### config.mk
export PLATFORM = ihp-sg13g2
export DESIGN_NAME = jtcop_sndrom_arb
export DESIGN_NICKNAME = d
export VERILOG_FILES = /design/src/rtl/jtcop_snd_pkg.sv /design/src/rtl/jtcop_sndrom_slot.sv /design/src/rtl/jtcop_sndrom_arb.sv
export SDC_FILE = /design/constraint.sdc
export NUM_CORES = 1
export LEC_CHECK = 0
export BUFFER_PORTS_ARGS = -buffer_cell sg13g2_buf_2
export CORE_MARGIN = 17
export CORE_UTILIZATION = 59
export CTS_BUF_LIST = sg13g2_buf_16
export DETAILED_ROUTE_END_ITERATION = 12
export GPL_TIMING_DRIVEN = 0
export PLACE_DENSITY_LB_ADDON = 0.12
export SETUP_SLACK_MARGIN = 0.4
export SLEW_MARGIN = 10
export SYNTH_ARGS = -nofsm -noshare
export SYNTH_HDL_FRONTEND = slang
export SYNTH_SLANG_ARGS = --single-unit
### constraint.sdc
create_clock -name clk24 -period 5.7 [get_ports clk24]
set_input_delay 0 -clock clk24 [delete_from_list [all_inputs] [get_ports clk24]]
set_output_delay 0 -clock clk24 [all_outputs]
set_load 0.02 [all_outputs]
### src/rtl/jtcop_snd_pkg.sv
// jtcop_snd_pkg: shared FSM state encoding and default SDRAM word offsets for the sound ROM arbiter.
package jtcop_snd_pkg;
  typedef logic [1:0] st_t;
  localparam st_t IDLE = 2'd0, REQ = 2'd1, WAIT = 2'd2;
  localparam logic [21:0] SND_OFFSET_DEF = 22'h0;
  localparam logic [21:0] PCM_OFFSET_DEF = 22'h10000;
endpackage

### src/rtl/jtcop_sndrom_slot.sv
// jtcop_sndrom_slot: one-word cache for a single requester with tag compare, byte select and registered ok.
module jtcop_sndrom_slot (
  input  logic        clk24,
  input  logic        rst24,
  input  logic        cs,
  input  logic        sel,
  input  logic [21:0] waddr,
  input  logic        fill,
  input  logic [21:0] fill_addr,
  input  logic [15:0] fill_data,
  output logic        hit,
  output logic [7:0]  data,
  output logic        ok
);
  logic        valid;
  logic [21:0] tag;
  logic [15:0] word;
  assign hit = valid && tag == waddr;
  always_ff @(posedge clk24 or posedge rst24)
    if (rst24) begin
      valid <= 1'b0;
      tag   <= '0;
      word  <= '0;
      data  <= '0;
      ok    <= 1'b0;
    end else begin
      if (fill) begin
        valid <= 1'b1;
        tag   <= fill_addr;
        word  <= fill_data;
      end
      ok   <= cs && hit;
      data <= sel ? word[15:8] : word[7:0];
    end
endmodule

### src/rtl/jtcop_sndrom_arb.sv
// jtcop_sndrom_arb: arbitrates sound CPU and ADPCM ROM reads onto one SDRAM bank.
// Define JTCOP_SNDROM_RR_EN for round-robin tie breaking; otherwise the sound CPU wins ties.
module jtcop_sndrom_arb
  import jtcop_snd_pkg::*;
#(
  parameter logic [21:0] SND_OFFSET = SND_OFFSET_DEF,
  parameter logic [21:0] PCM_OFFSET = PCM_OFFSET_DEF
) (
  input  logic        clk24,
  input  logic        rst24,
  input  logic        snd_cs,
  input  logic        snd_bank,
  input  logic [15:0] snd_addr,
  output logic [7:0]  snd_data,
  output logic        snd_ok,
  input  logic        adpcm_cs,
  input  logic [17:0] adpcm_addr,
  output logic [7:0]  adpcm_data,
  output logic        adpcm_ok,
  output logic [21:0] ba_addr,
  output logic        ba_rd,
  input  logic        ba_ack,
  input  logic        ba_rdy,
  input  logic [15:0] data_read
);
  st_t         st;
  logic        win, pick, done, snd_hit, pcm_hit, snd_pend, pcm_pend;
  logic [21:0] snd_wa, pcm_wa;
  assign snd_wa   = SND_OFFSET + {5'd0, snd_bank, snd_addr[15:1]};
  assign pcm_wa   = PCM_OFFSET + {5'd0, adpcm_addr[17:1]};
  assign snd_pend = snd_cs && !snd_hit;
  assign pcm_pend = adpcm_cs && !pcm_hit;
  assign done     = (st == REQ && ba_ack && ba_rdy) || (st == WAIT && ba_rdy);
`ifdef JTCOP_SNDROM_RR_EN
  logic prio_pcm;
  assign pick = pcm_pend && (!snd_pend || prio_pcm);
`else
  assign pick = pcm_pend && !snd_pend;
`endif
  always_ff @(posedge clk24 or posedge rst24)
    if (rst24) begin
      st      <= IDLE;
      ba_rd   <= 1'b0;
      ba_addr <= '0;
      win     <= 1'b0;
`ifdef JTCOP_SNDROM_RR_EN
      prio_pcm <= 1'b0;
`endif
    end else if (st == IDLE) begin
      if (snd_pend || pcm_pend) begin
        ba_addr <= pick ? pcm_wa : snd_wa;
        ba_rd   <= 1'b1;
        win     <= pick;
        st      <= REQ;
`ifdef JTCOP_SNDROM_RR_EN
        prio_pcm <= !pick;
`endif
      end
    end else if (st == REQ) begin
      if (ba_ack) begin
        ba_rd <= 1'b0;
        st    <= ba_rdy ? IDLE : WAIT;
      end
    end else
      st <= (st == WAIT && !ba_rdy) ? WAIT : IDLE;
  jtcop_sndrom_slot u_snd (
    .clk24(clk24), .rst24(rst24), .cs(snd_cs), .sel(snd_addr[0]), .waddr(snd_wa),
    .fill(done && !win), .fill_addr(ba_addr), .fill_data(data_read),
    .hit(snd_hit), .data(snd_data), .ok(snd_ok)
  );
  jtcop_sndrom_slot u_pcm (
    .clk24(clk24), .rst24(rst24), .cs(adpcm_cs), .sel(adpcm_addr[0]), .waddr(pcm_wa),
    .fill(done && win), .fill_addr(ba_addr), .fill_data(data_read),
    .hit(pcm_hit), .data(adpcm_data), .ok(adpcm_ok)
  );
endmodule

==> metrics.txt, run 1 <==
outcome=finished with violations; Yosys top cell area share=between 60% and 70%; Cells after Synth=382; Syn Std Cell Area=0.008595 sq mm; main combinational cell family by area after synthesis=multiplexers; global-route wire length before repair=27.32 mm; dpl hpwl=12.70 mm; fin crit period=2.637 ns; Post-CTS Hold Buffers=48; xor and xnor area share after synthesis=approximately 5.4%; Ports=98; Startpoint Class=primary input; Vias=3490; Filler cells=498; clk_skew=between 0.005 and 0.006 ns; Tap Cells=0; complex-gate fraction of the synthesized area=under 10%; nets=631; CTS clk-pin slew, worst paths=0.03 ns; clock network power share=22.5%; Metal4 usage=less than 1%; CTS Buf Count=17; initial antenna violation count=0; Critical Path Fanout Max=8; port bufs=91; Placeable Area=0.01406 sq mm; Most used DFF post-synth=dfrbpq_1; Die Y=154.7 microns; final worst path period share=roughly 46%; worst hold-check path type=primary input to register; CTS resizes=0; RSZ-0062 raised after global routing=no; vias in the first global route=approximately 3800; failing checks=max-fanout violations; max-fanout violation count=1; WP data required=5.80 ns; die area=about 0.024 sq mm; switching pwr=around 0.6 mW; CTS tree=built; switching share of power=21.19%; worst-margin pin slew=approximately 0.30 ns; Crit. End Element=register; Setup Buffers After CTS=0; LEAKAGE=between 200 and 300 nW; Worst Path Arrival=roughly 2.7 ns; fmax=between 0.3 and 0.4 GHz; critical hold path startpoint=ba_ack; DRT iter0 DRCs=214; mux cell area share after synthesis=14.36%; DRT Wirelength=17.48 mm; R2R Setup Slk=3.11 ns; DRC violations left=0; reg2reg path depth=12; TNS Setup=0 ns; reg-to-reg startpoint=u_snd.tag[0]$_DFFE_PP0P_; Hold Crit Endpoint=st[0]$_DFFE_PP0P_; routed len/inst=30.46 microns; Slew Limit Fails=0; Power Density=256.0 mW/mm^2; die width=154.7 microns; GPL Wtd Cong=between 0.5 and 0.6; Clk Latency, worst-skew pair=0.21 ns; 1st-pass router iterations=4; CTS sink cnt=110; most common cell after layout, fill and taps aside=dfrbpq_1; Ys Warns=1; #FFs+latches synth=110; vias per cell=about 6; Layout area overhead=30.70%; hold_ws=around 0.011 ns; Setup violations, final=0; Routed Antenna Nets=0; Metal2 usage=between 20% and 30%; register area share after synthesis=62.70%; CP Class=primary input to register; GR Overflow Total=0; clock tree root buffer cell=buf_16; Metal3 GRT Util=14.33%; hold-critical path depth=3; Simple-Gate Fraction of Synth Area=6.502%; Synth cell types=30; worst vdd ir=0.002875 V; largest net degree at the start of global routing=17; area leader, netlist=dfrbpq_1; FP Rows=31; diode count=0; number of H-tree levels=4; share of total power in sequential cells=~57%; effective utilization at floorplan=61.12%; share of cells above drive strength 1=19.86%; worst flop-to-flop path endpoint=ba_addr[2]$_DFFE_PP0P_; Fin. Hold Viols=0; CTS max path bufs=2; gr busiest metal=Metal2; Area contributors post-synth=dfrbpq_1 (63%), mux2_1 (14%), xor2_1 (4.7%); Avg Synthesized Cell Area=22.50 sq um; commonest non-fill, non-tap cells in the layout=dfrbpq_1 (110), buf_2 (92), mux2_1 (68); Combinational Power Share=20.9%; max-cap viol count=0; Rel. slew slack=just under 90%; gr usage total=10.28%; P_int=2.266 mW
-- flip-flops by register name, summed over array words and instances, names as in the netlist --
register     cells
ba_addr         18
ba_rd            1
st               2
u_pcm.data       8
u_pcm.ok         1
u_pcm.tag       18
u_pcm.valid      1
u_pcm.word      16
u_snd.data       8
u_snd.ok         1
u_snd.tag       18
u_snd.valid      1
u_snd.word      16
win              1
-- metal layers --
layer	vias to the layer above	wire length, microns
Metal1	1765	-
Metal4	0	660
Metal2	1639	9757
Metal3	86	7065
Metal5	-	0
-- worst max path at each step --
stage | from | endpoint | slack (ns) | depth (start not counted)
after global placement | rst24 | u_pcm.data[5]$_DFF_PP0_ | 2.92 | 2
after CTS | snd_addr[1] | ba_addr[6]$_DFFE_PP0P_ | 3.11 | 14
final | snd_addr[1] | ba_addr[2]$_DFFE_PP0P_ | 3.06 | 14
after global routing | u_snd.tag[13]$_DFFE_PP0P_ | ba_addr[2]$_DFFE_PP0P_ | 2.92 | 12
after floorplan | rst24 | ba_addr[0]$_DFFE_PP0P_ | 3.60 | 1
after detailed placement | u_snd.tag[13]$_DFFE_PP0P_ | ba_addr[6]$_DFFE_PP0P_ | 3.51 | 11
-- Yosys cell counts, drive strengths merged, types with 4 or more instances --
cell and number:
a221oi 16, buf 21, dfrbpq 110, inv 40, mux2 68, nand2 19, nor2 20, nor3 4
nor4 7, o21ai 22, xnor2 4, xor2 28
-- power by group through the flow --
stage | registers [mW] | clock network (mW) | logic, mW
4_1_cts | 1.63 | 0.653 | 0.604
5_1_grt | 1.65 | 0.679 | 0.657
3_5_place_dp | 1.63 | 0 | 0.544
3_3_place_gp | 1.63 | 0 | 0.518
6_report | 1.63 | 0.648 | 0.600
2_1_floorplan | 1.66 | 0 | 0.308
-- critical path, stage by stage --
cell	delay, ns
dlygate4sd3_1	0.36
buf_2	0.08
xor2_1	0.12
nor4_1	0.27
nand4_1	0.26
o21ai_1	0.14
buf_2	0.17
and2_1	0.14
buf_8	0.09
buf_1	0.22
buf_16	0.14
buf_1	0.20
a221oi_1	0.14
dlygate4sd3_1	0.41
-- per-stage QoR --
stage / total power [mW] / std cells / instance area [sq um] / setup WS (ns) / util (%)
2_1_floorplan: 1.969 / 385 / 8617 / 3.604 / -
3_3_place_gp: 2.144 / 476 / 9442 / 2.924 / 67.15
3_5_place_dp: 2.173 / 507 / 9667 / 3.513 / 68.75
4_1_cts: 2.883 / 574 / 11230 / 3.105 / 79.88
5_1_grt: 2.990 / 574 / 11230 / 2.923 / 79.88
6_report: 2.876 / 574 / 11230 / 3.063 / 79.88
-- cell type report --
type,instances,area [sq um],share of cell area (%)
Timing Repair Buffer,170,1834,16.33
Buffer,21,215.9,1.922
Multi-Input combinational cell,210,2765,24.62
Clock buffer,17,771.1,6.865
Sequential cell,110,5389,47.97
Tie cell,4,29.03,0.2584
Inverter,40,217.7,1.938
Clock inverter,2,10.89,0.09691
-- kinds of logic after synthesis --
| logic type | Yosys count |
|---|---|
| other cells | 1 |
| buf+inv | 61 |
| simple gates | 65 |
| mux | 68 |
| flops | 110 |
| xor+xnor | 32 |
| compound gates | 45 |
Power figures use the tool's default switching activity.
==> inputs of run 2 (changes only) <==
Settings changed: CORE_UTILIZATION 59 to 55.
Clock period 5.7 ns to 2.7 ns, I/O delays scaled along.
==> run 2 against run 1 <==
  * The flow still finishes with violations (max-fanout violations)
  * Routed wire length shrank 1.4%
  * Power grew 110%
  * Die area grew 5.7%
  * Global-route usage shrank 0.87 points
  * Register-to-register slack lost 2.5 ns
  * Flip-flop and latch count is the same
  * Sequential power grew 110%
  * Worst hold slack lost 0.0080 ns
  * Critical path type unchanged
  * Highest routed layer unchanged
==> metrics.txt, run 2 (synthesis results as in run 1) <==
outcome=finished with violations; failing checks=max-fanout violations; worst vdd ir=0.008857 V; Critical Path Fanout Max=8; commonest non-fill, non-tap cells in the layout=dfrbpq_1 (110), buf_2 (94), mux2_1 (68); reg2reg path depth=10; die width=about 160 microns; clk_skew=0.006359 ns; effective utilization at floorplan=57.15%; Fin. Hold Viols=0; diode count=0; CP Class=primary input to register; nets=about 640; routed len/inst=29.73 microns; 1st-pass router iterations=4; Layout area overhead=31.71%; Filler cells=579; GPL Wtd Cong=0.5105; gr usage total=9.411%; max-fanout violation count=1; CTS max path bufs=2; CTS sink cnt=110; Startpoint Class=primary input; total power=6.031 mW; DRT iter0 DRCs=182; GR Overflow Total=0; die area=0.02528 sq mm; biggest regs=ba_addr: 18 flops, u_pcm.tag: 18 flops, u_snd.tag: 18 flops; RSZ-0062 raised after global routing=no; CTS clk-pin slew, worst paths=about 0.030 ns; fin crit period=2.120 ns; TNS Setup=0 ns; port bufs=91; WP data required=2.80 ns; Clk Latency, worst-skew pair=0.22 ns; final core utilization=75.28%; share of cells above drive strength 1=between 20 and 25%; Rel. slew slack=87.71%; Ports=98; Die Y=159.0 microns; DRC violations left=0; Worst Path Arrival=about 2.2 ns; vias in the first global route=3817; Placed Cells=507; Crit. End Element=register; worst-margin pin slew=0.3082 ns; final worst path period share=78.54%; Routed Antenna Nets=0; Slew Limit Fails=0; Setup violations, final=0; largest net degree at the start of global routing=17; initial antenna violation count=0; Post-Layout Cell Count=580; Vias=3468; most common cell after layout, fill and taps aside=dfrbpq_1; Tap Cells=0; CTS tree=built; CTS Buf Count=17; fmax=0.4716 GHz; hold-critical path depth=3; number of H-tree levels=4; global-route wire length before repair=about 27 mm; Post-DP Area=0.009667 sq mm; Placeable Area=0.01504 sq mm; dpl hpwl=12.48 mm; DRT Wirelength=17.24 mm; clock tree root buffer cell=buf_16; Power Density=532.8 mW/mm^2; FP Rows=32; design area=0.01132 sq mm; vias per cell=5.979; LEAKAGE=between 300 and 400 nW; worst hold-check path type=primary input to register; max-cap viol count=0
[run 2: cell count changes in the layout (fill, tap and decap cells not counted)]
cell	before	now
nor4_2	1	3
buf_1	48	50
buf_2	92	94
nor4_1	6	4
dlygate4sd3_1	48	50
[run 2: worst paths after layout]
path                                     startpoint                        to  slack [ns]
max in group asynchronous                     rst24  u_pcm.tag[6]$_DFFE_PP0P_        1.82
min in group asynchronous                     rst24   u_snd.data[2]$_DFF_PP0_        0.33
hold / removal                          snd_addr[2]    ba_addr[1]$_DFFE_PP0P_       0.003
setup reg to reg           u_snd.tag[4]$_DFFE_PP0P_    ba_addr[8]$_DFFE_PP0P_        0.61
hold reg to reg            u_pcm.tag[8]$_DFFE_PP0P_  u_pcm.tag[8]$_DFFE_PP0P_        0.29
setup / recovery                        snd_addr[5]    ba_addr[8]$_DFFE_PP0P_        0.58
[run 2: metrics by stage]
step	hold slack, ns	setup slack, ns
floorplan	0.05278	0.6036
global placement	0.1284	-0.09995
detailed placement	0.1385	0.4867
CTS	0.0004134	0.4265
global route	0.002218	0.4416
finish	0.002932	0.5795
[run 2: repair_timing]
item	CTS	global route
hold endpoints to repair	53	0
setup buffers	0	4
gates resized for setup	0	3
hold buffers	50	0
setup endpoints to repair	0	15
[run 2: critical path, stage by stage]
cell	delay, ns
dlygate4sd3_1	0.36
buf_2	0.08
xor2_1	0.11
nor4_2	0.23
nand4_1	0.20
o21ai_1	0.13
buf_2	0.17
buf_1	0.13
buf_1	0.22
nor2_1	0.07
a221oi_1	0.10
dlygate4sd3_1	0.42
[run 2: layout make-up]
type	instances	area [sq um]	area share, %
buffer	21	215.9	1.907
sequential	110	5389	47.60
inverter	40	217.7	1.923
multi-input combinational	210	2787	24.62
clock inverter	2	10.89	0.09617
tie	4	29.03	0.2565
clock buffer	17	771.1	6.812
timing repair buffer	176	1900	16.78
[run 2: power by group]
group / switching [mW] / internal [mW] / total [mW]
Combinational: 0.560 / 0.687 / 1.25
Sequential: 0.256 / 3.17 / 3.43
Clock: 0.449 / 0.910 / 1.36
[run 2: per-layer routing]
layer	up-vias	wire length, microns	GRT usage, %
Metal2	1613	9228	24.69
Metal4	0	533	0.1066
Metal5	-	0	0
Metal3	77	7478	14.13
Metal1	1778	-	-
==> inputs of run 3 (changes only) <==
Settings changed: ABC_AREA set to 1, CORE_UTILIZATION 55 to 51.
Clock period 2.7 ns to 1.8 ns, I/O delays scaled along.
==> run 3 against run 2 <==
  * The flow still finishes with violations (max-fanout violations)
  * Combinational power rose by 97%
  * Worst hold slack better by 0.044 ns
  * Register-to-register slack worse by 0.37 ns
  * Clock-buffer cell count did not move
  * Clock power increased by 51%
  * Flip-flop and latch count stayed put
  * Final cell count is 33% higher
  * Core utilization decreased by 5.8 points
  * Routed wire length increased by 23%
  * Via count rose by 27%
  * Power grew 60%
  * Worst setup slack got worse by 0.34 ns
==> metrics.txt, run 3 <==
outcome=finished with violations; failing checks=max-fanout violations; share of cells above drive strength 1=31.82%; DR WL Metal4=approximately 970 microns; Ports=slightly below 100; Syn Std Cell Area=0.009449 sq mm; diode count=0; R2R Setup Slk=0.24 ns; Max Used Layer=Metal5; worst-margin pin slew=0.2677 ns; total power=9.677 mW; Rel. slew slack=89.32%; family with the most delay on the worst path=buffers and inverters; Hold Crit Endpoint=ba_addr[5]$_DFFE_PP0P_; final core utilization=69.52%; biggest regs=ba_addr: 18 flops, u_pcm.tag: 18 flops, u_snd.tag: 18 flops; Post-synth top cells=nand2_1 (145), dfrbpq_1 (110), o21ai_1 (71); CP Class=register to register; 1st-pass router iterations=4; Critical Path Fanout Max=2; commonest non-fill, non-tap cells in the layout=nand2_1 (119), dfrbpq_1 (105), buf_2 (102); gr usage total=under 10%; Area contributors post-synth=dfrbpq_1 (57%), nand2_1 (11%), o21ai_1 (6.8%); DRT Wirelength=21.14 mm; max-cap viol count=0; Routed Antenna Nets=0; vias per cell=about 5.7; effective utilization at floorplan=about 53%; Slew Limit Fails=0; Power Density=774.6 mW/mm^2; Layout area overhead=32.22%; nets=827; worst flop-to-flop path endpoint=u_pcm.ok$_DFF_PP0_; RSZ-0062 raised after global routing=yes; Vias=4411; most common cell after layout, fill and taps aside=nand2_1; dpl hpwl=15.30 mm; Crit. End Element=register; register area share after synthesis=between 50% and 60%; WP data required=1.89 ns; Synth cell types=27; Setup violations, final=0; Placeable Area=0.01797 sq mm; FP Rows=35; CTS tree=built; largest net degree at the start of global routing=17; #FFs+latches synth=110; cell with the most instances after synthesis=nand2_1; vias in the first global route=4566; Tap Cells=0; Avg Synthesized Cell Area=between 15 and 20 sq um; CTS max path bufs=2; fin crit period=1.556 ns; most frequent CP cell=buf_1; GR Overflow Total=0; critical hold path startpoint=snd_addr[6]; CP Cell Sequence=xnor2_1 -> nand2_1 -> nor2_1 -> nand3_1 -> nor2b_2 -> buf_2 -> buf_2 -> buf_1 -> buf_1 -> buf_1 -> buf_1 -> buf_1 -> buf_1 -> buf_1 -> and2_2; clock tree root buffer cell=buf_16; reg-to-reg startpoint=u_pcm.tag[13]$_DFFE_PP0P_; max-fanout violation count=1; Cells after Synth=564; Startpoint Class=register; worst vdd ir=about 0.0063 V; reg2reg path depth=15; delay of the slowest cell on the worst path=around 0.19 ns; initial antenna violation count=0; CP max-delay cell=dfrbpq_2; fmax=approximately 0.64 GHz; number of H-tree levels=4; clk_skew=0.007744 ns; Worst Path Arrival=between 1.5 and 2 ns; area leader, netlist=dfrbpq_1; Clk Latency, worst-skew pair=approximately 0.22 ns; final worst path period share=86.45%; Ys Warns=1; Most used DFF post-synth=dfrbpq_1; CTS sink cnt=110; LEAKAGE=about 440 nW; wire length on Metal2=between 10 and 15 mm; Die Y=170.1 microns; Fin. Hold Viols=0; die width=between 150 and 200 microns; CTS Buf Count=17; global-route wire length before repair=31.62 mm; CTS clk-pin slew, worst paths=around 0.03 ns; DRT iter0 DRCs=273; WP buf/inv=9; hold-critical path depth=5; port bufs=91; GPL Wtd Cong=0.5059; Yosys top cell area share=57.03%; WL Metal3=8.520 mm; DRC violations left=0; die area=between 0.02 and 0.03 sq mm; worst hold-check path type=primary input to register; routed len/inst=27.46 microns
## run 3: cell count changes in the layout (fill, tap and decap cells not counted), moves of 7 or more
cell           previous run  this run
o21ai_1                  22        71
xor2_1                   28         6
a221oi_1                 16         0
mux2_1                   68        16
xnor2_1                   4        11
inv_2                     0         7
buf_8                     1        12
nor2_2                    1        13
dlygate4sd3_1            50        21
buf_2                    94       102
buf_1                    50        67
nand2_2                   0        69
nand3_1                   3        26
nand2_1                  19       119
## run 3: worst max-delay path by stage
stage                                    startpoint                     end  depth (start not counted)
final                     u_pcm.tag[13]$_DFFE_PP0P_      u_pcm.ok$_DFF_PP0_                         15
after global routing      u_pcm.tag[13]$_DFFE_PP0P_      u_pcm.ok$_DFF_PP0_                         15
after CTS                  u_pcm.tag[1]$_DFFE_PP0P_  ba_addr[7]$_DFFE_PP0P_                         16
after detailed placement   u_snd.tag[9]$_DFFE_PP0P_  ba_addr[4]$_DFFE_PP0P_                         14
after global placement                        rst24  ba_addr[4]$_DFFE_PP0P_                          2
after floorplan                               rst24  ba_addr[0]$_DFFE_PP0P_                          1
## run 3: kinds of logic (layout without fill, tap and decap cells)
family / count (synthesis) / count (layout) / synth area share, %
buf+inv: 84 / 287 / 7.008
simple gates: 264 / 264 / 23.29
other cells: 1 / 4 / 0.07680
flops: 110 / 110 / 57.03
xor+xnor: 17 / 17 / 2.611
mux: 16 / 16 / 3.072
compound gates: 72 / 72 / 6.912
## run 3: layer usage
layer   GRT usage, %  up-vias
Metal3         14.93      154
Metal1             -     2265
Metal2         24.87     1979
Metal4        0.4233       13
Metal5             0        -
## run 3: what timing repair did
item / 4_1_cts / 5_1_grt
pin swaps: 14 / 33
endpoints found under the hold margin: 37 / 0
setup buffers: 18 / 12
hold buffers: 21 / 0
endpoints found under the setup margin: 37 / 40
resized for setup: 45 / 50
## run 3: power by group
| group | internal [mW] | switching (mW) |
|---|---|---|
| sequential | 4.76 | 0.399 |
| clock | 1.37 | 0.692 |
| combinational | 1.18 | 1.28 |
| total | 7.30 | 2.37 |
## run 3: per-stage QoR
stage,area [sq um],setup slack (ns),setup TNS [ns],hold WS (ns),instances
after global routing,12490,0.1083,0,0.04485,770
after detailed placement,10600,-0.1023,-0.7821,0.1421,700
after global placement,10300,0.1881,0,0.1283,658
after CTS,12130,0.3905,0,0.02171,758
final,12490,0.2439,0,0.04689,770
after floorplan,9473,0.6287,0,0.05278,567
## run 3: worst register-to-register path, stage by stage, from the launching register on
cell	delay, ns
dfrbpq_2	0.19
xnor2_1	0.12
nand2_1	0.09
nor2_1	0.10
nand3_1	0.12
nor2b_2	0.07
buf_2	0.09
buf_2	0.07
buf_1	0.07
buf_1	0.07
buf_1	0.07
buf_1	0.07
buf_1	0.07
buf_1	0.07
buf_1	0.06
and2_2	0.10
## run 3: layout make-up
type	count	area [sq um]
Fill cell	869	5478
Clock inverter	2	10.89
Buffer	31	366.5
Clock buffer	17	771.1
Tie cell	4	29.03
Sequential cell	110	5398
Timing Repair Buffer	184	2076
Multi-Input combinational cell	369	3524
Inverter	53	319.3
